**src/rtl/uart_pkg.sv**
```systemverilog
// -----------------------------------------------------------------------------
// uart_pkg
// Definitions shared by uart_tx and uart_rx:
//   uart_state_e  frame state machine encoding
//   PARITY_*      values accepted by the PARITY parameter
//   bitcyc()      clocks per bit for a given clock and baud rate (integer divide)
//   cnt_width()   width of a down-counter that must hold bitcyc()-1
// -----------------------------------------------------------------------------
package uart_pkg;

  typedef enum logic [2:0] {
    ST_IDLE   = 3'd0,
    ST_START  = 3'd1,
    ST_DATA   = 3'd2,
    ST_PARITY = 3'd3,
    ST_STOP   = 3'd4
  } uart_state_e;

  localparam int PARITY_NONE = 0;
  localparam int PARITY_ODD  = 1;
  localparam int PARITY_EVEN = 2;

  function automatic int bitcyc(input int fclk, input int fbaud);
    return fclk / fbaud;
  endfunction

  // $clog2(1) is 0, so keep at least one bit for degenerate rates.
  function automatic int cnt_width(input int cyc);
    return (cyc > 1) ? $clog2(cyc) : 1;
  endfunction

endpackage

```
**src/rtl/uart_baudgen.sv**
```systemverilog
// -----------------------------------------------------------------------------
// uart_baudgen
// Loadable down-counter that times one bit period. Load it with BITCYC-1 at the
// start of a bit; 'zero' is high during the last clock of that bit.
// Ports:
//   clk50m    in   system clock
//   rst       in   asynchronous reset, active-high (counter to 0)
//   load      in   load load_val on the next edge (overrides counting)
//   load_val  in   reload value
//   zero      out  counter currently at 0
// -----------------------------------------------------------------------------
module uart_baudgen #(
  parameter int CNT_W = 4
) (
  input  logic             clk50m,
  input  logic             rst,
  input  logic             load,
  input  logic [CNT_W-1:0] load_val,
  output logic             zero
);

  logic [CNT_W-1:0] cnt_q, cnt_d;

  always_comb begin
    cnt_d = cnt_q;
    if (load) begin
      cnt_d = load_val;
    end else if (cnt_q != '0) begin
      cnt_d = cnt_q - CNT_W'(1);
    end
  end

  always_ff @(posedge clk50m or posedge rst) begin
    if (rst) begin
      cnt_q <= '0;
    end else begin
      cnt_q <= cnt_d;
    end
  end

  assign zero = (cnt_q == '0);

endmodule

```
**src/rtl/uart_tx.sv**
```systemverilog
// -----------------------------------------------------------------------------
// uart_tx
// UART transmitter: start bit (0), WIDTH data bits LSB first, optional parity
// bit, STOP_BITS stop bits (1). A one-entry holding register lets the producer
// hand over the next word while a frame is on the line, so frames can go out
// back to back with no idle clock in between.
// Ports:
//   clk50m    in   system clock
//   rst       in   asynchronous reset, active-high
//   tx_data   in   word to send, taken when tx_valid & tx_ready
//   tx_valid  in   producer offers tx_data
//   tx_ready  out  holding register empty
//   tx        out  serial line, idle high, registered
//   tx_busy   out  frame in progress
//   tx_done   out  one-clock pulse right after the last stop bit
// -----------------------------------------------------------------------------
module uart_tx
  import uart_pkg::*;
#(
  parameter int WIDTH     = 8,
  parameter int FCLK      = 50000000,
  parameter int FBAUD     = 115200,
  parameter int PARITY    = 0,
  parameter int STOP_BITS = 1
) (
  input  logic             clk50m,
  input  logic             rst,
  input  logic [WIDTH-1:0] tx_data,
  input  logic             tx_valid,
  output logic             tx_ready,
  output logic             tx,
  output logic             tx_busy,
  output logic             tx_done
);

  localparam int BITCYC = bitcyc(FCLK, FBAUD);
  localparam int CNT_W  = cnt_width(BITCYC);
  localparam int IDX_W  = 4;  // covers up to 9 data bits and 2 stop bits

  localparam logic [CNT_W-1:0] BIT_LOAD  = CNT_W'(BITCYC - 1);
  localparam logic [IDX_W-1:0] LAST_DATA = IDX_W'(WIDTH - 1);
  localparam logic [IDX_W-1:0] LAST_STOP = IDX_W'(STOP_BITS - 1);

  uart_state_e      state_q, state_d;
  logic [WIDTH-1:0] shift_q, shift_d;
  logic [WIDTH-1:0] hold_q, hold_d;
  logic             hold_full_q, hold_full_d;
  logic             par_q, par_d;
  logic [IDX_W-1:0] idx_q, idx_d;
  logic             tx_q, tx_d;
  logic             done_q, done_d;
  logic             baud_load, baud_zero;
  logic             load_word;

  uart_baudgen #(.CNT_W(CNT_W)) u_baud (
    .clk50m   (clk50m),
    .rst      (rst),
    .load     (baud_load),
    .load_val (BIT_LOAD),
    .zero     (baud_zero)
  );

  always_comb begin
    state_d     = state_q;
    shift_d     = shift_q;
    hold_d      = hold_q;
    hold_full_d = hold_full_q;
    par_d       = par_q;
    idx_d       = idx_q;
    tx_d        = tx_q;
    done_d      = 1'b0;
    baud_load   = 1'b0;
    load_word   = 1'b0;

    // Accept only into an empty holding register; a drain needs it full, so the
    // two can never happen on the same edge.
    if (tx_valid && !hold_full_q) begin
      hold_d      = tx_data;
      hold_full_d = 1'b1;
    end

    case (state_q)
      ST_IDLE: begin
        tx_d = 1'b1;
        if (hold_full_q) load_word = 1'b1;
      end
      ST_START: begin
        if (baud_zero) begin
          state_d   = ST_DATA;
          idx_d     = '0;
          tx_d      = shift_q[0];
          shift_d   = shift_q >> 1;
          baud_load = 1'b1;
        end
      end
      ST_DATA: begin
        if (baud_zero) begin
          baud_load = 1'b1;
          if (idx_q == LAST_DATA) begin
            idx_d = '0;
            if (PARITY != PARITY_NONE) begin
              state_d = ST_PARITY;
              tx_d    = par_q;
            end else begin
              state_d = ST_STOP;
              tx_d    = 1'b1;
            end
          end else begin
            idx_d   = idx_q + IDX_W'(1);
            tx_d    = shift_q[0];
            shift_d = shift_q >> 1;
          end
        end
      end
      ST_PARITY: begin
        if (baud_zero) begin
          state_d   = ST_STOP;
          idx_d     = '0;
          tx_d      = 1'b1;
          baud_load = 1'b1;
        end
      end
      ST_STOP: begin
        if (baud_zero) begin
          if (idx_q == LAST_STOP) begin
            done_d = 1'b1;
            if (hold_full_q) begin
              load_word = 1'b1;  // zero-gap: next start bit follows directly
            end else begin
              state_d = ST_IDLE;
              tx_d    = 1'b1;
            end
          end else begin
            idx_d     = idx_q + IDX_W'(1);
            baud_load = 1'b1;
          end
        end
      end
      default: begin
        state_d = ST_IDLE;
        tx_d    = 1'b1;
      end
    endcase

    // Move the held word into the shifter and begin the start bit. Parity is
    // taken from this captured word, never from the live input.
    if (load_word) begin
      state_d     = ST_START;
      shift_d     = hold_q;
      par_d       = (PARITY == PARITY_ODD) ? ~^hold_q : ^hold_q;
      hold_full_d = 1'b0;
      idx_d       = '0;
      tx_d        = 1'b0;
      baud_load   = 1'b1;
    end
  end

  always_ff @(posedge clk50m or posedge rst) begin
    if (rst) begin
      state_q     <= ST_IDLE;
      shift_q     <= '0;
      hold_q      <= '0;
      hold_full_q <= 1'b0;
      par_q       <= 1'b0;
      idx_q       <= '0;
      tx_q        <= 1'b1;
      done_q      <= 1'b0;
    end else begin
      state_q     <= state_d;
      shift_q     <= shift_d;
      hold_q      <= hold_d;
      hold_full_q <= hold_full_d;
      par_q       <= par_d;
      idx_q       <= idx_d;
      tx_q        <= tx_d;
      done_q      <= done_d;
    end
  end

  assign tx       = tx_q;
  assign tx_ready = ~hold_full_q;
  assign tx_busy  = (state_q != ST_IDLE);
  assign tx_done  = done_q;

endmodule

```
**config.mk**
```make
export PLATFORM = asap7
export DESIGN_NAME = uart_tx
export DESIGN_NICKNAME = d
export VERILOG_FILES = /design/src/rtl/uart_pkg.sv /design/src/rtl/uart_baudgen.sv /design/src/rtl/uart_tx.sv
export SDC_FILE = /design/constraint.sdc
export NUM_CORES = 1
export LEC_CHECK = 0
export ABC_AREA = 1
export BUFFER_PORTS_ARGS = -buffer_cell BUFx4_ASAP7_75t_R
export CAP_MARGIN = 20
export CORE_MARGIN = 1.5
export CORE_UTILIZATION = 50
export CORNER = BC
export CTS_CLUSTER_DIAMETER = 25
export DETAILED_ROUTE_END_ITERATION = 10
export PLACE_DENSITY = 0.74
export SYNTH_ARGS = -nofsm -noshare
export SYNTH_HDL_FRONTEND = slang
export SYNTH_SLANG_ARGS = --single-unit
```
**constraint.sdc**
```tcl
# times in ps, capacitances in fF
create_clock -name clk50m -period 280 [get_ports clk50m]
set_clock_uncertainty 20 [all_clocks]
set_input_delay 14 -clock clk50m [delete_from_list [all_inputs] [get_ports clk50m]]
set_output_delay 14 -clock clk50m [all_outputs]
set_load 5 [all_outputs]
```
==> summary.log, run 1 <==
[timing] Period Utilization, post-route 93.05%
[floorplan] chip height 10.48 µm
[clocking] worst-case clock buffer depth 2
[setup_path] peak fanout along the critical path 10
[timing] endpoints failing setup 0
[synthesis] commonest cells in the netlist DFFASRHQNx1_ASAP7_75t_R (35), INVx1_ASAP7_75t_R (23), NOR2x1_ASAP7_75t_R (23)
[detailed_routing] total vias in the final route 1,895
[synthesis] fraction of registers with async set or reset after synthesis 100.0%
[pwr] power density cells 31,880 nW/µm²
[clocking] TritonCTS Buffers 5
[floorplan] Die X-Extent 10.48 µm
[synthesis] Post-Syn Area 27.98 µm²
[clocking] H-tree levels 2
[setup_path] arrival time at the worst endpoint 266 ps
[clocking] clock-pin slew of the registers on the worst-case setup and hold paths 27 ps
[job] total of max-cap violations 0
[timing] setup TNS after final layout 0 ps
[synthesis] fraction of the mapped netlist area in compound gates 20.43%
[clocking] clock latency of the later-clocked register in the worst-skew pair 39 ps
[timing] Fin. Hold Viols 0
[min_path] worst hold path startpoint tx_data[3]
[setup_path] CP Launch Type flip-flop
[layout] area added between synthesis and finish 26.73%
[setup_path] reg2reg start u_baud.cnt_q[5]$_DFFE_PP0P_
[placement] quantity of I/O buffers inserted on ports 14
[layout] area occupied by registers 13.27 µm²
[clocking] # clock sinks 35
[placement] number of placed instances, taps included 294
[synthesis] arithmetic-cell share of the synthesized area counting full adders, half adders and majority gates 0%
[global_routing] maximum number of pins on one net before global-route repair 36
[floorplan] count of standard-cell rows 27
[min_path] worst min-delay path category in2reg
[setup_path] count of cell instances traversed by the critical path 8
[synthesis] top cells by area, synth DFFASRHQNx1_ASAP7_75t_R (47%), NOR2x1_ASAP7_75t_R (7.2%), AO21x1_ASAP7_75t_R (5.6%), NAND2x1_ASAP7_75t_R (5.6%), OAI21x1_ASAP7_75t_R (3.8%)
[synthesis] number of warnings printed during yosys synthesis 1
[global_routing] GRT Total Usage 5.339%
[setup_path] slack of the worst reg-to-reg path 19 ps
[clocking] Root Buffer BUFx2_ASAP7_75t_R
[setup_path] most common cell type on the critical path NOR2x2_ASAP7_75t_R
[min_path] cell depth of the worst min-delay path 5
[pwr] leakage power summed over all cells 16.91 nW
[placement] post-detailed-placement half-perimeter wirelength 322.7 µm
[placement] RePlAce Congestion 0.5327
[floorplan] initial cell density of the core 51.50%
[detailed_routing] total iterations of the first detailed-routing run 2
[setup_path] cell family with most CP delay simple AND/OR/NAND/NOR gates
[detailed_routing] Total Wirelength 453 µm
[timing] transition time at the pin with the least slew margin 64.90 ps
[synthesis] Syn Area/Cell 0.1465 µm²
[global_routing] wire length of the first global-routing pass 760 µm
[clocking] number of gates given a new drive strength after cts 0
[detailed_routing] average via count per standard cell 5.742
[timing] max-slew violation count 0
[setup_path] worst flop-to-flop path endpoint u_baud.cnt_q[1]$_DFFE_PP0P_
[detailed_routing] routed wire length per instance 1.373 µm
[detailed_routing] total DRC errors in the routed layout 0
[pwr] IR drop worst, VDD 6.651 mV
[timing] setup repair after global routing missed its margin false
[setup_path] endpoint kind of the worst setup timing path flip-flop
[synthesis] simple-gate share of the synthesized area 25.01%
[global_routing] vias in the first global route 1,770
[floorplan] top-level port count 15
[timing] highest clock rate 3838 MHz
[timing] clock period minus worst slack 260.5 ps
[synthesis] post-synthesis cell type count 26
[synthesis] cell taking the most area after synthesis DFFASRHQNx1_ASAP7_75t_R
[layout] Final Core Density 65.27%
[setup_path] worst path cell trace NAND2x1 -> NOR2x2 -> NAND2x2 -> NOR2x2 -> AOI21x1 -> NOR2x2 -> AOI21x1 -> AND3x2
[layout] nets@finish 286
[setup_path] Worst path slowest cell DFFASRHQNx1_ASAP7_75t_R
[setup_path] CP Data Required Time 285 ps
[setup_path] worst r2r path cells 8
[detailed_routing] remaining antenna violation count after routing 0
[setup_path] total buffers and inverters traversed by the critical path 0
[setup_path] crit path kind reg2reg
[layout] total inserted antenna cells 0
[synthesis] count of mapped cells out of synthesis 191
[synthesis] top-area cell type share of the netlist area 47.42%
[timing] headroom to the max-slew limit 79.72%
[global_routing] GRT overflow 0
[detailed_routing] initial DRC count 42
[synthesis] post-synthesis register bit count 35
[run_status] outcome complete, no violations
[layout] number of filler instances in the final layout 298
[synthesis] cell with the most instances after synthesis DFFASRHQNx1_ASAP7_75t_R
[floorplan] DIE AREA 109.8 µm²
[synthesis] most used flip-flop cell after synthesis DFFASRHQNx1_ASAP7_75t_R
[floorplan] area of the core 54.33 µm²
[layout] proportion of layout cells with a drive suffix above 1 33.33%
[min_path] worst hold path endpoint hold_q[3]$_DFFE_PP0P_
[layout] final non-filler cell total 330
[synthesis] largest family of logic cells by synthesized area simple AND/OR/NAND/NOR gates
[clocking] CTS tree built
[synthesis] post-synthesis share of cell area spent on xor and xnor gates 2.293%
[setup_path] delay contributed by the slowest stage of the critical path 55 ps
[layout] area taken by multi-input logic gates 13.36 µm²
[synthesis] fraction of the yosys area taken by sequential cells 47.42%
cell type report:
class | instances | share of cell area (%)
clock buffers | 7 | 1.891
clock inverters | 1 | 0.2467
inverters | 23 | 2.837
multi-input cells | 128 | 37.66
flip-flops and latches | 35 | 37.42
well taps | 54 | 4.441
tie cells | 35 | 4.317
repair buffers | 47 | 11.18
worst max path at each step:
stage	slack [ps]	endpoint	start
floorplan	35	u_baud.cnt_q[1]$_DFFE_PP0P_	u_baud.cnt_q[0]$_DFFE_PP0P_
global placement	27	u_baud.cnt_q[1]$_DFFE_PP0P_	u_baud.cnt_q[0]$_DFFE_PP0P_
detailed placement	23	u_baud.cnt_q[1]$_DFFE_PP0P_	u_baud.cnt_q[0]$_DFFE_PP0P_
CTS	21	u_baud.cnt_q[1]$_DFFE_PP0P_	u_baud.cnt_q[0]$_DFFE_PP0P_
global route	11	u_baud.cnt_q[1]$_DFFE_PP0P_	u_baud.cnt_q[5]$_DFFE_PP0P_
finish	19	u_baud.cnt_q[1]$_DFFE_PP0P_	u_baud.cnt_q[5]$_DFFE_PP0P_
kinds of logic after synthesis:
family,Yosys count
XOR/XNOR,4
AO/OA/AOI/OAI,52
buffers and inverters,27
AND/OR/NAND/NOR,72
flip-flops,35
other,1
metal layers:
layer	GRT usage, %	wire length [µm]
M2	11.65	171
M3	10.21	220
M4	2.373	40
M5	1.964	20
M6	0	0
M7	0	0
through the flow:
step | total power [W] | cell area, µm² | hold slack (ps) | setup WS, ps
finish | 0.001130 | 35.46 | 5.314 | 19.47
global route | 0.001171 | 35.46 | 4.076 | 10.60
detailed placement | 0.0009835 | 32.66 | 14.52 | 22.69
CTS | 0.001132 | 35.39 | 0.2211 | 20.62
global placement | 0.0009793 | 32.66 | 14.30 | 27.37
floorplan | 0.0009064 | 29.47 | -3.081 | 35.03
state kept, by name, indices dropped and copies added, names as in the netlist:
register      cells
tx                1
tx_done           1
idx_q             4
hold_full_q       1
u_baud.cnt_q      9
state_q           3
shift_q           8
hold_q            8
placed cells by master, fill, tap and decap left out:
cell / count
DFFASRHQNx1_ASAP7_75t_R: 35
TIEHIx1_ASAP7_75t_R: 35
BUFx2_ASAP7_75t_R: 34
NOR2x1_ASAP7_75t_R: 23
INVx1_ASAP7_75t_R: 23
AO21x1_ASAP7_75t_R: 18
NAND2x1_ASAP7_75t_R: 18
BUFx4_ASAP7_75t_R: 14
OAI21x1_ASAP7_75t_R: 9
OA21x2_ASAP7_75t_R: 9
OAI22x1_ASAP7_75t_R: 7
AOI21x1_ASAP7_75t_R: 6
OR2x2_ASAP7_75t_R: 6
AND2x2_ASAP7_75t_R: 5
AND3x1_ASAP7_75t_R: 5
NOR2x2_ASAP7_75t_R: 5
NAND2x2_ASAP7_75t_R: 4
BUFx3_ASAP7_75t_R: 4
XNOR2x2_ASAP7_75t_R: 3
NAND3x1_ASAP7_75t_R: 2
OR3x1_ASAP7_75t_R: 2
AND4x1_ASAP7_75t_R: 1
OA211x2_ASAP7_75t_R: 1
AO31x2_ASAP7_75t_R: 1
AO21x2_ASAP7_75t_R: 1
AND3x2_ASAP7_75t_R: 1
XOR2x2_ASAP7_75t_R: 1
INVx4_ASAP7_75t_R: 1
BUFx12_ASAP7_75t_R: 1
BUFx6f_ASAP7_75t_R: 1
report_power, final:
group	total [W]	leakage, nW	internal [W]	switching (W)
logic	0.000635	12.4	0.000299	0.000337
registers	0.000374	4.00	0.000290	0.0000836
clock network	0.000121	0.554	0.0000549	0.0000662
total	0.00113	16.9	0.000644	0.000487
tightest hold or removal path: cells and delay by family:
kind            cells  cell delay, ps
buf+inv             4              52
compound gates      1              13
repair_timing:
item	in CTS	in global routing
setup buffers	0	0
hold buffers	27	1
endpoints found under the hold margin	44	6
setup endpoints to repair	0	0
Power figures use the tool's default switching activity.
==> inputs of run 2 (changes only) <==
--- a/config.mk
+++ b/config.mk
@@ -6,14 +6,15 @@
 export NUM_CORES = 1
 export LEC_CHECK = 0
 export ABC_AREA = 1
-export BUFFER_PORTS_ARGS = -buffer_cell BUFx4_ASAP7_75t_R
+export BUFFER_PORTS_ARGS = -buffer_cell BUFx2_ASAP7_75t_R
 export CAP_MARGIN = 20
 export CORE_MARGIN = 1.5
-export CORE_UTILIZATION = 50
+export CORE_UTILIZATION = 55
 export CORNER = BC
 export CTS_CLUSTER_DIAMETER = 25
 export DETAILED_ROUTE_END_ITERATION = 10
-export PLACE_DENSITY = 0.74
+export PLACE_DENSITY = 0.8
+export REMOVE_ABC_BUFFERS = 1
 export SYNTH_ARGS = -nofsm -noshare
 export SYNTH_HDL_FRONTEND = slang
 export SYNTH_SLANG_ARGS = --single-unit
==> run 2 against run 1 <==
Effect of this change: register-to-register slack is essentially flat; non-clock buffer count is the same; critical path depth is the same; maximum frequency shrank 0.37%; cell area shrank 1.5%; sequential power is essentially flat; setup slack lost 0.97 ps; global-route usage grew 0.49 points; via count grew 0.11%; clock power is essentially flat; critical endpoint unchanged.
==> summary.log, run 2 (synthesized netlist as in run 1, its figures left out) <==
[setup_path] worst r2r path cells 8 [unchanged]
[setup_path] reg2reg start u_baud.cnt_q[0]$_DFFE_PP0P_
[layout] leading cell types in the layout, fill and taps excluded BUFx2_ASAP7_75t_R (49), DFFASRHQNx1_ASAP7_75t_R (35), TIEHIx1_ASAP7_75t_R (35)
[setup_path] crit path kind reg2reg
[floorplan] count of standard-cell rows 25 [-7.4%]
[layout] top register by number of flip-flops u_baud.cnt_q
[layout] total inserted antenna cells 0 [unchanged]
[setup_path] peak fanout along the critical path 10 [unchanged]
[timing] setup TNS after final layout 0 ps [unchanged]
[clocking] Root Buffer BUFx2_ASAP7_75t_R
[timing] setup repair after global routing missed its margin false
[timing] Fin. Hold Viols 0 [unchanged]
[placement] post-detailed-placement half-perimeter wirelength 318.9 µm [-1.2%]
[timing] hold_ws 2.019 ps [-3.295 ps]
[global_routing] GRT overflow 0 [unchanged]
[layout] leading cell type in the layout, fill and taps excluded BUFx2_ASAP7_75t_R
[global_routing] wire length of the first global-routing pass 779 µm [+2.5%]
[setup_path] startpoint of the worst setup timing path u_baud.cnt_q[0]$_DFFE_PP0P_
[detailed_routing] Total Wirelength 444 µm [-2.0%]
[clocking] clock-pin slew of the registers on the worst-case setup and hold paths 23 ps [-3 ps]
[clocking] Post-CTS Setup Bufs 0 [unchanged]
[pwr] total chip power 0.001119 W [-1.0%]
[detailed_routing] total DRC errors in the routed layout 0 [unchanged]
[min_path] cell depth of the worst min-delay path 5 [unchanged]
[setup_path] most common cell type on the critical path NOR2x2_ASAP7_75t_R
[placement] RePlAce Congestion 0.5192 [-2.5%]
[pwr] leakage power summed over all cells 16.42 nW [-2.9%]
[floorplan] DIE AREA 102.7 µm² [-6.5%]
[layout] number of filler instances in the final layout 244 [-18%]
[layout] fin area 34.92 µm² [-1.5%]
[detailed_routing] remaining antenna violation count after routing 0 [unchanged]
[clocking] clock latency of the later-clocked register in the worst-skew pair 37 ps [-2 ps]
[global_routing] vias in the first global route 1,781 [+0.62%]
[detailed_routing] total vias in the final route 1,897 [+0.11%]
[timing] Period Utilization, post-route 93.39% [+0.35 points]
[layout] area taken by multi-input logic gates 13.36 µm² [unchanged]
[clocking] H-tree levels 2 [unchanged]
[setup_path] count of cell instances traversed by the critical path 8 [unchanged]
[clocking] TritonCTS Buffers 5 [unchanged]
[detailed_routing] average via count per standard cell 5.819 [+1.3%]
[pwr] IR drop worst, VDD 6.777 mV [+1.9%]
[min_path] worst min-delay path category in2reg
[layout] flip-flop count of the largest register after layout 9 [unchanged]
[setup_path] total buffers and inverters traversed by the critical path 0 [unchanged]
[detailed_routing] total iterations of the first detailed-routing run 3 [+1]
[setup_path] worst path cell trace NAND2x2 -> NOR2x2 -> NAND2x2 -> NOR2x2 -> AOI21x1 -> NOR2x2 -> AOI21x1 -> AND3x2
[floorplan] area of the core 47.75 µm² [-12%]
[clocking] # clock sinks 35 [unchanged]
[timing] transition time at the pin with the least slew margin 66.83 ps [+1.927 ps]
[layout] area occupied by registers 13.27 µm² [unchanged]
[floorplan] top-level port count 15 [unchanged]
[pwr] power density cells 32,040 nW/µm² [+0.50%]
[layout] nets@finish 286 [unchanged]
[setup_path] CP Data Required Time 287 ps [+2 ps]
[setup_path] delay contributed by the slowest stage of the critical path 55 ps [about the same]
[timing] highest clock rate 3824 MHz [-0.37%]
[placement] quantity of I/O buffers inserted on ports 14 [unchanged]
[job] total of max-cap violations 0 [unchanged]
[setup_path] endpoint kind of the worst setup timing path flip-flop
[layout] area added between synthesis and finish 24.80%
[timing] headroom to the max-slew limit 79.12% [-0.60 points]
[global_routing] maximum number of pins on one net before global-route repair 36 [unchanged]
[floorplan] Die X-Extent 10.13 µm [-3.3%]
[timing] clock period minus worst slack 261.5 ps [+0.9726 ps]
[setup_path] Worst path slowest cell DFFASRHQNx1_ASAP7_75t_R
[layout] proportion of layout cells with a drive suffix above 1 33.33% [unchanged]
[detailed_routing] routed wire length per instance 1.362 µm [-0.78%]
[clocking] worst-case clock buffer depth 2 [unchanged]
[run_status] outcome complete, no violations
[floorplan] initial cell density of the core 58.60% [+7.1 points]
[global_routing] GRT Total Usage 5.828% [+0.49 points]
[floorplan] chip height 10.13 µm [-3.3%]
[setup_path] CP Launch Type flip-flop
[setup_path] arrival time at the worst endpoint 268 ps [+2 ps]
[timing] endpoints failing setup 0 [unchanged]
[min_path] worst hold path startpoint tx_data[2]
[timing] max-slew violation count 0 [unchanged]
[clocking] CTS tree built
[detailed_routing] initial DRC count 55 [+31%]
[placement] total placed instance area 32.13 µm² [-1.6%]
[setup_path] cell family with most CP delay simple AND/OR/NAND/NOR gates
[layout] Largest regs u_baud.cnt_q: 9 flops, hold_q: 8 flops, shift_q: 8 flops
run 2: area by class of cell:
cell class	instances	share of cell area, %
Tie cell	35	4.384
Sequential cell	35	38.00
Timing Repair Buffer	47	10.19
Tap cell	50	4.175
Inverter	23	2.881
Multi-Input combinational cell	128	38.25
Clock buffer	8	2.129
run 2: path summary, 6_finish.rpt:
check,to,slack (ps)
setup / recovery,u_baud.cnt_q[1]$_DFFE_PP0P_,18
hold / removal,hold_q[2]$_DFFE_PP0P_,2
setup reg to reg,u_baud.cnt_q[1]$_DFFE_PP0P_,18
hold reg to reg,shift_q[7]$_DFFE_PP0P_,19
max in group asynchronous,tx$_DFFE_PP1P_,200
min in group asynchronous,hold_q[2]$_DFFE_PP0P_,6
run 2: stage by stage:
stage | utilization, % | setup WS, ps | std cells
after global placement | 67.30 | 24.04 | 290
final | 73.13 | 18.49 | 326
after detailed placement | 67.30 | 20.38 | 290
after floorplan | - | 8.217 | 221
after global routing | 73.13 | 10.03 | 326
after CTS | 73.13 | 18.61 | 326
run 2: layer usage:
metal / routed length [µm] / vias to the layer above / track usage [%]
M6: 0 / 0 / 0
M4: 46 / 12 / 2.256
M7: 0 / - / 0
M5: 11 / 0 / 1.543
M1: - / 750 / -
M3: 227 / 108 / 11.86
M2: 158 / 1027 / 12.65
run 2: repair_timing:
| action | 4_1_cts | 5_1_grt |
|---|---|---|
| hold endpoints to repair | 44 | 0 |
| resized for setup | 0 | 0 |
| hold buffers | 28 | 0 |
run 2: report_power, final:
group	total [W]	switching [W]	internal (W)
Sequential	0.000374	0.0000833	0.000290
Clock	0.000119	0.0000614	0.0000572
Combinational	0.000627	0.000335	0.000291
run 2: worst register-to-register path, delay by kind of cell, from the launching register on:
kind | cells | stage delay, ps
AOI/OAI and AO/OA | 2 | 57
DFF | 1 | 55
and+or+nand+nor | 6 | 119
==> inputs of run 3 (changes only) <==
--- a/config.mk
+++ b/config.mk
@@ -9,11 +9,13 @@
 export BUFFER_PORTS_ARGS = -buffer_cell BUFx2_ASAP7_75t_R
 export CAP_MARGIN = 20
 export CORE_MARGIN = 1.5
-export CORE_UTILIZATION = 55
+export CORE_UTILIZATION = 54
 export CORNER = BC
+export CTS_BUF_LIST = BUFx16f_ASAP7_75t_R
 export CTS_CLUSTER_DIAMETER = 25
 export DETAILED_ROUTE_END_ITERATION = 10
-export PLACE_DENSITY = 0.8
+export GPL_TIMING_DRIVEN = 0
+export PLACE_DENSITY = 0.81
 export REMOVE_ABC_BUFFERS = 1
 export SYNTH_ARGS = -nofsm -noshare
 export SYNTH_HDL_FRONTEND = slang
==> constraint.sdc (replaced) <==
# times in ps, capacitances in fF
create_clock -name clk50m -period 240 [get_ports clk50m]
set_clock_uncertainty 20 [all_clocks]
set_input_delay 12 -clock clk50m [delete_from_list [all_inputs] [get_ports clk50m]]
set_output_delay 12 -clock clk50m [all_outputs]
set_load 5 [all_outputs]
==> run 3 against run 2 <==
Effect of this change: sequential share of layout area shrank 2.1 points; cell count grew 3.1%; global-route usage grew 0.19 points; cell area grew 5.7%; critical path type unchanged.
==> summary.log, run 3 (synthesized netlist as in run 1, its figures left out) <==
[run_status] outcome complete, no violations
[clocking] # clock sinks 35 [unchanged]
[floorplan] initial cell density of the core 55.49% [-3.1 points]
[pwr] clock share of power 19.0% [+8.4 points]
[timing] endpoints failing setup 0 [unchanged]
[floorplan] area of the core 50.42 µm² [+5.6%]
[clocking] clock-pin slew of the registers on the worst-case setup and hold paths 8 ps [-16 ps]
[placement] quantity of I/O buffers inserted on ports 14 [unchanged]
[setup_path] CP Data Required Time 238 ps [-49 ps]
[detailed_routing] wire length on M3 247 µm [+8.8%]
[setup_path] crit path kind reg2reg
[detailed_routing] total DRC errors in the routed layout 0 [unchanged]
[pwr] proportion of total power due to net switching 39.79% [-3.1 points]
[setup_path] endpoint kind of the worst setup timing path flip-flop
[layout] Largest regs u_baud.cnt_q: 9 flops, hold_q: 8 flops, shift_q: 8 flops
[timing] PnR worst setup slack 4.978 ps [-13.52 ps]
[clocking] clock latency of the later-clocked register in the worst-skew pair 32 ps [-6 ps]
[detailed_routing] total iterations of the first detailed-routing run 4 [+1]
[pwr] leakage power summed over all cells 18.79 nW [+14%]
[global_routing] vias in the first global route 1,792 [+0.62%]
[timing] max-slew violation count 0 [unchanged]
[floorplan] chip height 10.20 µm [+0.65%]
[timing] Period Utilization, post-route 97.93% [+4.5 points]
[layout] Final Core Density 73.22% [+0.092 points]
[global_routing] GRT overflow 0 [unchanged]
[floorplan] Die X-Extent 10.20 µm [+0.65%]
[pwr] power density cells 41,610 nW/µm² [+30%]
[detailed_routing] routed length on M2 180 µm [+14%]
[clocking] Root Buffer BUFx16f_ASAP7_75t_R
[setup_path] peak fanout along the critical path 9 [-1]
[timing] setup TNS after final layout 0 ps [unchanged]
[timing] headroom to the max-slew limit 33.36% [-46 points]
[pwr] IR drop worst, VDD 10.39 mV [+53%]
[clocking] TritonCTS Buffers 5 [unchanged]
[clocking] CTS tree built
[layout] area added between synthesis and finish 31.94%
[floorplan] count of standard-cell rows 26 [+4.0%]
[detailed_routing] M4 routed wirelength 38 µm [-17%]
[setup_path] CP Launch Type flip-flop
[detailed_routing] remaining antenna violation count after routing 0 [unchanged]
[timing] Fin. Hold Viols 0 [unchanged]
[detailed_routing] initial DRC count 33 [-40%]
[layout] total inserted antenna cells 0 [unchanged]
[pwr] Int Pwr 0.0009249 W [+45%]
[layout] proportion of layout cells with a drive suffix above 1 35.56% [+2.2 points]
[global_routing] wire length of the first global-routing pass 792 µm [+1.7%]
[detailed_routing] Total Wirelength 485 µm [+9.2%]
[floorplan] DIE AREA 104.0 µm² [+1.3%]
[detailed_routing] total vias in the final route 1,943 [+2.4%]
[pwr] Logic pwr share 52.6% [-3.4 points]
[timing] highest clock rate 4255 MHz [+11%]
[job] total of max-cap violations 0 [unchanged]
[placement] post-detailed-placement half-perimeter wirelength 304.1 µm [-4.6%]
[placement] RePlAce Congestion 0.5244 [+1.0%]
[global_routing] maximum number of pins on one net before global-route repair 36 [unchanged]
[placement] worst slack after detailed placement -52.01 ps [-72.39 ps]
[min_path] worst min-delay path category in2reg
[layout] nets@finish 294 [+2.8%]
[layout] top register by number of flip-flops u_baud.cnt_q
[layout] leading cell type in the layout, fill and taps excluded BUFx2_ASAP7_75t_R
[clocking] worst-case clock buffer depth 2 [unchanged]
[floorplan] top-level port count 15 [unchanged]
[layout] flip-flop count of the largest register after layout 9 [unchanged]
[pwr] NetSw 0.0006112 W [+27%]
[setup_path] arrival time at the worst endpoint 233 ps [-35 ps]
[layout] leading cell types in the layout, fill and taps excluded BUFx2_ASAP7_75t_R (38), DFFASRHQNx1_ASAP7_75t_R (35), TIEHIx1_ASAP7_75t_R (35)
[pwr] sequential share of power 28.4% [-5.0 points]
[global_routing] GRT Total Usage 6.022% [+0.19 points]
[timing] transition time at the pin with the least slew margin 213.3 ps [+146.4 ps]
[clocking] H-tree levels 2 [unchanged]
[timing] clock period minus worst slack 235.0 ps [-26.48 ps]
[detailed_routing] routed wire length per instance 1.443 µm [+6.0%]
[detailed_routing] average via count per standard cell 5.783 [-0.62%]
run 3: cell count changes in the layout (fill, tap and decap cells not counted):
cell,before,now
NAND2x1_ASAP7_75t_R,18,17
BUFx3_ASAP7_75t_R,4,15
INVx2_ASAP7_75t_R,0,2
NAND2x2_ASAP7_75t_R,4,5
BUFx6f_ASAP7_75t_R,1,2
BUFx16f_ASAP7_75t_R,0,5
INVx4_ASAP7_75t_R,0,1
BUFx12_ASAP7_75t_R,1,0
BUFx2_ASAP7_75t_R,49,38
run 3: routing by layer:
metal | part of all wire (%) | track usage, %
M7 | 0 | 0
M4 | 7.8 | 1.843
M2 | 37 | 13.22
M5 | 3.7 | 2.159
M3 | 51 | 12.13
M6 | 0 | 0
run 3: power groups by stage:
stage | logic, W | registers, W | clock network [W]
global placement | 0.000664 | 0.000447 | 0
CTS | 0.000777 | 0.000437 | 0.000292
finish | 0.000808 | 0.000437 | 0.000292
global route | 0.000840 | 0.000442 | 0.000299
detailed placement | 0.000670 | 0.000448 | 0
floorplan | 0.000606 | 0.000442 | 0
run 3: worst paths after layout:
| path | start | to | slack, ps | cells after the start |
|---|---|---|---|---|
| setup reg to reg | u_baud.cnt_q[3]$_DFFE_PP0P_ | u_baud.cnt_q[1]$_DFFE_PP0P_ | 5 | 9 |
| max in group asynchronous | rst | tx$_DFFE_PP1P_ | 112 | 2 |
| hold reg to reg | hold_q[7]$_DFFE_PP0P_ | shift_q[7]$_DFFE_PP0P_ | 20 | 1 |
| hold / removal | tx_valid | hold_full_q$_DFFE_PP0P_ | 6 | 3 |
| min in group asynchronous | rst | hold_q[2]$_DFFE_PP0P_ | 17 | 2 |
| setup / recovery | u_baud.cnt_q[3]$_DFFE_PP0P_ | u_baud.cnt_q[1]$_DFFE_PP0P_ | 5 | 9 |
run 3: through the flow:
| step | cell area [µm²] | std cells | total power [W] | hold slack, ps |
|---|---|---|---|---|
| final | 36.92 | 336 | 0.001536 | 5.816 |
| after global routing | 36.92 | 336 | 0.001581 | 6.842 |
| after CTS | 36.39 | 330 | 0.001506 | 3.079 |
| after detailed placement | 31.70 | 287 | 0.001118 | 6.984 |
| after global placement | 31.70 | 287 | 0.001111 | 6.670 |
| after floorplan | 29.16 | 221 | 0.001047 | -5.078 |
run 3: area by class of cell:
cell class / count / area [µm²]
tap: 52 / 1.516
clock buffer: 5 / 1.604
inverter: 23 / 1.021
fill: 219 / 13.50
sequential: 35 / 13.27
multi-input combinational: 128 / 13.41
tie: 35 / 1.531
timing repair buffer: 55 / 4.374
clock inverter: 3 / 0.1895
run 3: worst max-delay path: stages (launching register included):
cell and delay [ps]:
DFFASRHQNx1_ASAP7_75t_R 46, NAND2x1_ASAP7_75t_R 16, NOR2x2_ASAP7_75t_R 18, NAND2x2_ASAP7_75t_R 16
NOR2x2_ASAP7_75t_R 16, AOI21x1_ASAP7_75t_R 18, NOR2x2_ASAP7_75t_R 14, AOI21x1_ASAP7_75t_R 13
BUFx6f_ASAP7_75t_R 17, AND3x2_ASAP7_75t_R 21
run 3: repair_timing:
item                       4_1_cts  5_1_grt
gates resized for setup          2        0
setup buffers                   11        6
hold buffers                    24        0
pin swaps                        5        3
hold endpoints to repair         8        0
setup endpoints to repair       18       15
